## src/rtl/alu_arbiter.sv

```systemverilog
// alu_arbiter: round-robin sharing of one external combinational ALU among NUM_REQ requesters.
// Defining ALU_ARBITER_PERF_EN adds per-requester grant and wait counters.
module alu_arbiter #(
    parameter int NUM_REQ = 3
) (
    input  logic                  clk_i,
    input  logic                  rst_ni,
    input  logic [NUM_REQ-1:0]    req_valid_i,
    output logic [NUM_REQ-1:0]    req_ready_o,
    input  logic [NUM_REQ*4-1:0]  req_sel_i,
    input  logic [NUM_REQ*32-1:0] req_op1_i,
    input  logic [NUM_REQ*32-1:0] req_op2_i,
    output logic [NUM_REQ-1:0]    rsp_valid_o,
    input  logic [NUM_REQ-1:0]    rsp_ready_i,
    output logic [31:0]           rsp_result_o,
    output logic [3:0]            alu_sel_o,
    output logic [31:0]           alu_op1_o,
    output logic [31:0]           alu_op2_o,
    input  logic [31:0]           alu_result_i,
`ifdef ALU_ARBITER_PERF_EN
    output logic [NUM_REQ*32-1:0] grant_cnt_o,
    output logic [NUM_REQ*32-1:0] wait_cnt_o,
`endif
    output logic                  busy_o
);
    localparam int IDX_W = (NUM_REQ > 1) ? $clog2(NUM_REQ) : 1;
    localparam logic [IDX_W-1:0] LAST_IDX = IDX_W'(NUM_REQ - 1);

    typedef enum logic [1:0] {
        IDLE = 2'd0,
        EXEC = 2'd1,
        RESP = 2'd2
    } state_e;

    state_e               state_q;
    logic [IDX_W-1:0]     rr_ptr_q;
    logic [IDX_W-1:0]     grant_idx_q;
    logic [3:0]           sel_q;
    logic [31:0]          op1_q;
    logic [31:0]          op2_q;
    logic [31:0]          result_q;
    logic [NUM_REQ-1:0]   rsp_valid_q;
    logic                 busy_q;
    logic                 grant_found_s;
    logic [IDX_W-1:0]     grant_idx_s;
    logic [NUM_REQ-1:0]   grant_oh_s;
    logic                 rsp_done_s;

    function automatic logic [NUM_REQ-1:0] idx_to_onehot(input logic [IDX_W-1:0] idx);
        logic [NUM_REQ-1:0] oh;
        oh = '0;
        for (int k = 0; k < NUM_REQ; k++) begin
            oh[k] = (idx == IDX_W'(k));
        end
        return oh;
    endfunction

    // Round-robin search: first valid requester at or after rr_ptr_q, wrapping.
    always_comb begin
        logic [IDX_W-1:0] cand;
        cand          = '0;
        grant_found_s = 1'b0;
        grant_idx_s   = '0;
        for (int i = 0; i < NUM_REQ; i++) begin
            cand = IDX_W'((int'(rr_ptr_q) + i) % NUM_REQ);
            if (!grant_found_s && req_valid_i[cand]) begin
                grant_found_s = 1'b1;
                grant_idx_s   = cand;
            end else begin
                grant_found_s = grant_found_s;
            end
        end
    end

    // Ready is gated by reset so every output reads zero while rst_ni is low.
    always_comb begin
        grant_oh_s = '0;
        if (rst_ni && (state_q == IDLE) && grant_found_s) begin
            grant_oh_s = idx_to_onehot(grant_idx_s);
        end else begin
            grant_oh_s = '0;
        end
        rsp_done_s = (state_q == RESP) && rsp_ready_i[grant_idx_q];
    end

    // Transaction FSM with operand, result and response registers.
    always_ff @(posedge clk_i or negedge rst_ni) begin
        if (!rst_ni) begin
            state_q     <= IDLE;
            rr_ptr_q    <= '0;
            grant_idx_q <= '0;
            sel_q       <= 4'd0;
            op1_q       <= 32'd0;
            op2_q       <= 32'd0;
            result_q    <= 32'd0;
            rsp_valid_q <= '0;
            busy_q      <= 1'b0;
        end else begin
            case (state_q)
                IDLE: begin
                    if (grant_found_s) begin
                        sel_q       <= req_sel_i[{grant_idx_s, 2'b00} +: 4];
                        op1_q       <= req_op1_i[{grant_idx_s, 5'b00000} +: 32];
                        op2_q       <= req_op2_i[{grant_idx_s, 5'b00000} +: 32];
                        grant_idx_q <= grant_idx_s;
                        busy_q      <= 1'b1;
                        state_q     <= EXEC;
                    end else begin
                        state_q <= IDLE;
                    end
                end
                EXEC: begin
                    result_q    <= alu_result_i;
                    rsp_valid_q <= idx_to_onehot(grant_idx_q);
                    state_q     <= RESP;
                end
                RESP: begin
                    if (rsp_done_s) begin
                        rsp_valid_q <= '0;
                        busy_q      <= 1'b0;
                        rr_ptr_q    <= (grant_idx_q == LAST_IDX) ? '0 : grant_idx_q + IDX_W'(1);
                        state_q     <= IDLE;
                    end else begin
                        state_q <= RESP;
                    end
                end
                default: begin
                    rsp_valid_q <= '0;
                    busy_q      <= 1'b0;
                    state_q     <= IDLE;
                end
            endcase
        end
    end

`ifdef ALU_ARBITER_PERF_EN
    logic [NUM_REQ*32-1:0] grant_cnt_q;
    logic [NUM_REQ*32-1:0] wait_cnt_q;

    // Per-requester grant and stall counters, wrapping modulo 2^32.
    always_ff @(posedge clk_i or negedge rst_ni) begin
        if (!rst_ni) begin
            grant_cnt_q <= '0;
            wait_cnt_q  <= '0;
        end else begin
            for (int k = 0; k < NUM_REQ; k++) begin
                if (grant_oh_s[k]) begin
                    grant_cnt_q[k*32 +: 32] <= grant_cnt_q[k*32 +: 32] + 32'd1;
                end
                if (req_valid_i[k] && !grant_oh_s[k]) begin
                    wait_cnt_q[k*32 +: 32] <= wait_cnt_q[k*32 +: 32] + 32'd1;
                end
            end
        end
    end

    assign grant_cnt_o = grant_cnt_q;
    assign wait_cnt_o  = wait_cnt_q;
`endif

    assign req_ready_o  = grant_oh_s;
    assign rsp_valid_o  = rsp_valid_q;
    assign rsp_result_o = result_q;
    assign alu_sel_o    = sel_q;
    assign alu_op1_o    = op1_q;
    assign alu_op2_o    = op2_q;
    assign busy_o       = busy_q;

endmodule

```

## config.mk

```make
export PLATFORM = ihp-sg13g2
export DESIGN_NAME = alu_arbiter
export DESIGN_NICKNAME = d
export VERILOG_FILES = /design/src/rtl/alu_arbiter.sv
export SDC_FILE = /design/constraint.sdc
export NUM_CORES = 1
export LEC_CHECK = 0
export ABC_AREA = 1
export BUFFER_PORTS_ARGS = -buffer_cell sg13g2_buf_2
export CAP_MARGIN = 25
export CORE_ASPECT_RATIO = 0.6
export CORE_MARGIN = 20
export CORE_UTILIZATION = 45
export DETAILED_ROUTE_END_ITERATION = 6
export PLACE_DENSITY = 0.77
export SLEW_MARGIN = 20
export SYNTH_ARGS = -nofsm -noshare
export SYNTH_HDL_FRONTEND = slang
export SYNTH_SLANG_ARGS = --single-unit
```

## constraint.sdc

```tcl
create_clock -name clk_i -period 2.37 [get_ports clk_i]
set_input_delay 0.1185 -clock clk_i [delete_from_list [all_inputs] [get_ports clk_i]]
set_output_delay 0.1185 -clock clk_i [all_outputs]
set_load 0.02 [all_outputs]
```

Yosys cells after proc, flatten, opt, wreduce, memory -nomap -nowiden
Index checks and enable logic that the tools add are counted.
Word-level totals
  register bits: 110
  input port bits: 244
  output and inout bits: 107
Cells by class
  shift operators: 3
  add/subtract/negate cells: 3
  equal/unequal tests: 8
  mux-type cells: 24
  magnitude comparators: 4
  bitwise operators: 2
  div/mod/pow operators: 3
  reduce and logical (&&, ||, !) cells: 14
Operators with widths (count)
  $shiftx A96 B8 Y32: 2
  $mod A32 B3 Y32 const B: 2
  $mod A3 B3 Y32 const B: 1
  $lt A2 B3 Y1 const B: 4
  $shiftx A12 B5 Y4: 1
  $mux W1: 10
  $mux W2: 5
  $pmux W3 S3: 1
  $bmux W1 S2: 4
  $eq A2 B1 Y1 const B: 3
  $eq A2 B2 Y1 const B: 3
  $logic_not A2 Y1: 3
  $mux W3: 2
  $pmux W2 S3: 1
  $reduce_and A2 Y1: 3
  $logic_and A1 B1 Y1: 5
  $ne A2 B2 Y1 const B: 2
  $add A2 B1 Y3 const B: 1
  $add A2 B2 Y3 const B: 1
  $pmux W1 S3: 1
  $reduce_and A3 Y1: 1
  $add A2 B1 Y2 const B: 1
  $logic_not A1 Y1: 2
  $not A1 Y1: 2

Depth between registers and ports, before layout
Gate-level depths: netlist of run 1.
  depth in word-level cells: 12
  mapped depth: 14

Least setup slack after synthesis of run 1
Ideal clock, no wire load.
  path kind: reg2out
  start point: reg rr_ptr_q[1]
  end point: out req_ready_o[1]
  path slack: 1.119 ns
  buffers on the path: 3
  stages on the path, launching flop included: 14
  arrival time: 1.133 ns
  cell sequence: dfrbpq_1 inv_2 nand2_2 nor2b_1 nor2_1 nand2_2 inv_1 nand3_1 buf_8 nand2_2 buf_16 buf_16 nand2_2 nor2_1
On the way
  cells in the longest elaborated chain, start to end: 12
Ends and longest elaborated chain
  start: declaration: RTL line 36  | logic [IDX_W-1:0] rr_ptr_q;
  start signal: assignment: RTL line 121  | rr_ptr_q <= (grant_idx_q == LAST_IDX) ? '0 : grant_idx_q + IDX_W'(1);
  branches (longest 11 deep; another with $mod A32 B3 Y32)
  $mux W3 *: RTL line 78  | if (rst_ni && (state_q == IDLE) && grant_found_s) begin
  end: declaration: RTL line 9  | output logic [NUM_REQ-1:0] req_ready_o,
Mark *: on every way between the ends. The select of a mux whose other input is x is not followed.

Worst setup path after layout of run 1
  start point: reg rr_ptr_q[0]
  end point: out req_ready_o[1]
Same word-level chain as after synthesis.

==> results of run 1 <==
==> sequential cells by signal, summed over array words and instances, names as in the netlist <==
register,count
busy_o,1
rsp_result_o,32
grant_idx_q,2
rsp_valid_o,3
alu_op2_o,32
rr_ptr_q,2
alu_sel_o,4
state_q,2
alu_op1_o,32
==> worst min-delay path: cells and delay by family <==
family | cells | cell delay [ns]
AOI/OAI and AO/OA | 1 | 0.05
buffers and inverters | 1 | 0.05
and+or+nand+nor | 1 | 0.04
==> worst paths after layout <==
check | start | slack, ns | end | depth (start not counted)
worst max register to register | rr_ptr_q[0] | 0.52 | alu_op2_o[12] | 12
worst min-delay path | req_op2_i[92] | 0.02 | alu_op2_o[28] | 3
min in group asynchronous | rst_ni | 0.06 | alu_op1_o[8] | 1
worst max-delay path | rr_ptr_q[0] | 0.49 | req_ready_o[1] | 11
worst min register to register | rsp_valid_o[1] | 0.29 | rsp_valid_o[1] | 2
max in group asynchronous | rst_ni | 1.52 | rsp_result_o[1] | 4
==> repair_timing <==
action                    CTS  global route
setup buffers               0             0
hold endpoints to repair   31             0
hold buffers               31             0
==> per-stage QoR <==
step                std cells  cell area [um2]
floorplan                 756            11800
global placement         1147            14700
detailed placement       1147            14700
CTS                      1197            16000
global route             1197            16000
finish                   1197            16000
==> power by group <==
part	total [mW]	switching, mW	internal (mW)
Sequential	4.16	0.343	3.82
Combinational	4.17	2.54	1.64
Clock	1.58	0.562	1.01
==> layer usage <==
layer,up-vias,share of wire (%)
Metal3,143,46
Metal2,3194,52
Metal4,0,2.0
Metal5,-,0
Metal1,3452,-
==> placed cells by master (no fill, tap or decap) <==
cell type        n
nand2b_2        30
dlygate4sd3_1   31
buf_1           94
nor3_2           1
nor2b_2          1
buf_2          355
a21oi_2          3
a22oi_1         30
a21o_1           1
inv_2            2
nor2_1          44
nor4_2           1
a21oi_1         75
nand4_1         30
nor2_2           2
o21ai_1          8
dfrbpq_1       110
buf_16          16
inv_1          122
mux2_1          32
buf_8            1
nand3_1        112
nor2b_1          3
nand2_2         46
nand3b_1         1
inv_4            1
xnor2_1          1
nor3_1           3
nand2_1         41
==> layout make-up <==
class	instances	area (um2)	share of cell area [%]
clock inverter	2	10.9	0.0680
sequential	110	5390	33.7
clock buffer	17	749	4.68
multi-input combinational	465	4770	29.8
timing repair buffer	480	4410	27.6
inverter	123	679	4.24
==> kinds of logic after synthesis <==
| family | Yosys count | share of synthesized area [%] |
|---|---|---|
| AOI/OAI and AO/OA | 117 | 9.61 |
| buffers and inverters | 181 | 14.0 |
| DFF | 110 | 45.6 |
| and+or+nand+nor | 315 | 25.7 |
| xor gates and xnor gates | 1 | 0.123 |
| muxes | 32 | 4.92 |
==> flow_summary.toml, run 1 <==
[run_status]
status = "finished, violations left"
violations = "fanout limit"

[timing]
relSlewSlack_pct = 85.4
fin_tns_setup_ns = 0
skew_ns = 0.00867
max_freq_mhz = 533
finalSetupViolations = 0
layout_min_cycle_time_ns = 1.88
drv_fanout = 1
period_share_pct = 79.2
hold_slack_ns = 0.0221
tightest_slew_ns = 0.367
hold_violations = 0
fin_ws_ns = 0.494
grt_setup_unrepaired = "no"
slew_viol_final = 0

[detailed_routing]
vias_per_cell = 5.67
drt-initial-drc-count = 320
drt-wirelength-per-cell_um = 31.1
vias = 6789
wl_metal2_um = 19300
drc = 0
wl_metal3_um = 17100
wl_metal4_um = 762
ant_nets = 0
drtPass1Iterations = 4
wl_um = 37200

[synth]
synth_area_leader_cell = "dfrbpq_1"
synth.avg_cell_area_um2 = 15.6
synthCells = 756
yosysMostFrequentCell = "inv_1"
yosysUniqueCellTypes = 29
synth_area_um2 = 11800
yosys_warnings = 1
yosysTopAreaCellShare_pct = 45.6
seq_area_frac_synth_pct = 45.6
yosys-top-cells-area = "dfrbpq_1 (46%), nand3_1 (8.6%), a21oi_1 (5.8%)"
ys_ff_latch = 110
synthTopCellsByCount = "inv_1 (120), nand3_1 (112), dfrbpq_1 (110)"
syn-num-nets = 1000
synth-main-ff-cell = "dfrbpq_1"

[global_routing]
grt_util_all_layers_pct = 11.8
metal2_usage_pct = 28.6
grt_pass1_wl_um = 54400
gr-usage-metal3_pct = 19.5
grt_max_degree = 17
use_metal4_pct = 0.0772
overflow = 0
grt_busiest_layer = "Metal2"
antenna_found_initial = 0
grt_pass1_vias = 7216

[clock_tree]
cts_resized = 0
clk-insertion-delay-late_ns = 0.30
numCtsBuffers = 17
clock_path_buffers = 2
clock-root-buffer = "buf_8"
path_clk_slew_ns = 0.03
cts_tree = "built"
cts.htree.levels = 4
cts_num_sinks = 110

[final_layout]
final_util_pct = 63.4
antenna_cells = 0
fill_cells = 1345
area_growth_pct = 35.5
layout.nets = 1441
layout-drive-gt1-share_pct = 38.3

[critical_path]
crit_path_end_kind = "output port"
cpPeakStageDelay_ns = 0.22
worst-path-buf-inv = 5
crit_arrival_ns = 1.76
crit_family = "buffers and inverters"
cp_cell_sequence = "inv_1 -> nand2_2 -> inv_1 -> nor3_1 -> a21oi_2 -> nand2_2 -> buf_1 -> buf_1 -> nand2_2 -> nor2_1 -> buf_2"
worst_path_most_repeated_cell = "nand2_2"
crit_path_max_fanout = 8
cp.required_ns = 2.25
crit_type = "flop to output port"
critPathSlowestCell = "dfrbpq_1"
startpoint_type = "flop"

[floorplanning]
taps = 0
fp.dieH_um = 165
core_area_um2 = 25300
io_pins = 351
row_count = 32
start_util_pct = 46.8
die_area_um2 = 41200
die_w_um = 249

[placement]
portBuffers = 350
gp_congestion = 0.629
place_ws_ns = 0.539
dp_hpwl_um = 29900

[pwr]
total_power_mw = 9.91
leakagePower_nw = 691
vdd_drop_max_uv = 7410
powerDensity_nw_per_um2 = 619

[min_path]
hold_class = "input port to flop"

[flow_run]
cap_violations = 0
(Power assumes the default switching activity.)
==> inputs of run 2 (changes only) <==
==> constraint.sdc (replaced) <==
create_clock -name clk_i -period 1.8 [get_ports clk_i]
set_input_delay 0.09 -clock clk_i [delete_from_list [all_inputs] [get_ports clk_i]]
set_output_delay 0.09 -clock clk_i [all_outputs]
set_load 0.02 [all_outputs]
==> run 2 against run 1 <==
Against the previous run: the run still ends with fanout limit unresolved; sequential share of layout area fell by 1.5 points; worst hold slack got worse by 0.016 ns; clock power rose by 30%; utilization rose by 2.9 points; via count rose by 4.7%; power rose by 33%; routed wire length rose by 2.4%.
==> flow_summary.toml, run 2 (synthesized netlist as in run 1, its figures left out) <==
[critical_path]
crit_family = "buffers and inverters"
path_depth = 14
r2r_start = "rr_ptr_q[0]"
reg2reg_depth = 14
crit_path_max_fanout = 8
critPathSlowestCell = "dfrbpq_1"
r2r_setup_slack_ns = 0.12
startpoint_type = "flop"
crit_arrival_ns = 1.85
cp.required_ns = 1.97
cpPeakStageDelay_ns = 0.23
worst_path_most_repeated_cell = "nand2_2"
worst-path-buf-inv = 5
r2r-end = "alu_op2_o[26]"
crit_path_end_kind = "flop"
cp_cell_sequence = "inv_1 -> nand2_2 -> nor2b_1 -> nor2_1 -> nand2_2 -> inv_1 -> nand3_1 -> nand2_2 -> buf_1 -> buf_4 -> buf_2 -> nand2_2 -> nand3_1 -> a21oi_1"
crit_type = "flop to flop"

[timing]
grt_setup_unrepaired = "no"
fin_tns_setup_ns = 0
finalSetupViolations = 0
layout_min_cycle_time_ns = 1.68
skew_ns = 0.00997
period_share_pct = 93.4
hold_violations = 0
max_freq_mhz = 595
tightest_slew_ns = 0.311
hold_slack_ns = 0.00631
slew_viol_final = 0
drv_fanout = 1
relSlewSlack_pct = 87.6

[floorplanning]
row_count = 32
die_area_um2 = 41200
start_util_pct = 46.8
core_area_um2 = 25300
die_w_um = 249
io_pins = 351
taps = 0
fp.dieH_um = 165

[global_routing]
antenna_found_initial = 0
grt_util_all_layers_pct = 11.9
grt_max_degree = 17
grt_pass1_wl_um = 55700
grt_pass1_vias = 7491
overflow = 0

[min_path]
min_from = "req_op2_i[72]"
hold_end = "alu_op2_o[8]"
hold_class = "input port to flop"
hold-path-cell-count = 3

[detailed_routing]
vias = 7107
ant_nets = 0
wl_um = 38100
vias_per_cell = 5.70
drt-wirelength-per-cell_um = 30.6
drc = 0
drtPass1Iterations = 4
drt-initial-drc-count = 352

[final_layout]
seq_area_um2 = 5390
antenna_cells = 0
final_cell_mix = "buf_2 (361), inv_1 (122), nand3_1 (112)"
layout.nets = 1490
layout.cells.most_common = "buf_2"
multi_input_area_um2 = 4770
layout-drive-gt1-share_pct = 37.7
area_growth_pct = 41.6
fill_cells = 1229

[clock_tree]
clock_path_buffers = 2
cts_tree = "built"
numCtsBuffers = 17
cts_num_sinks = 110
cts.htree.levels = 4
clk-insertion-delay-late_ns = 0.30
path_clk_slew_ns = 0.03
cts_resized = 0
clock-root-buffer = "buf_8"

[pwr]
powerDensity_nw_per_um2 = 791
leakagePower_nw = 675
vdd_drop_max_uv = 9410

[placement]
portBuffers = 350
dp_hpwl_um = 30000
gp_congestion = 0.639

[run_status]
status = "finished, violations left"
violations = "fanout limit"

[flow_run]
cap_violations = 0
## run 2: through the flow
step	util (%)	power (mW)	area, um2	setup slack [ns]	instances
after global placement	58.9	10.8	14900	0.273	1159
after detailed placement	58.9	11.0	14900	0.175	1159
after CTS	66.1	13.1	16700	0.138	1244
after global routing	66.2	13.9	16700	0.0115	1246
after floorplan	-	9.29	11800	0.577	756
final	66.2	13.2	16700	0.119	1246
## run 2: report_power, final
group	internal, mW	switching [mW]	total (mW)
clock	1.33	0.713	2.05
combinational	2.29	3.41	5.70
sequential	5.03	0.451	5.48
## run 2: worst max path at each step
stage                      from              to
CTS                 rr_ptr_q[0]   alu_op1_o[27]
global placement    rr_ptr_q[1]   alu_op2_o[25]
detailed placement  rr_ptr_q[0]   alu_op2_o[24]
floorplan           rr_ptr_q[1]  req_ready_o[1]
global route        rr_ptr_q[1]  req_ready_o[0]
finish              rr_ptr_q[0]   alu_op2_o[26]
## run 2: metal layers
layer / vias up / wire (um) / GRT usage, %
Metal1: 3551 / - / -
Metal2: 3385 / 20000 / 29.7
Metal3: 171 / 16900 / 19.0
Metal4: 0 / 1140 / 0.430
Metal5: - / 0 / 0
## run 2: area by class of cell
cell class,instances,share of cell area [%]
repair buffers,529,30.7
multi-input cells,465,28.5
flip-flops and latches,110,32.2
clock buffers,17,4.48
clock inverters,2,0.0651
inverters,123,4.06
## run 2: worst min-delay path: cells and delay by family
kind            cells  cell delay (ns)
compound gates      1             0.05
buf+inv             1             0.05
simple gates        1             0.04
## run 2: timing repair
action,4_1_cts,5_1_grt
pin swaps,1,1
hold endpoints to repair,65,0
hold buffers,65,0
setup endpoints to repair,1,1
setup buffers,1,2
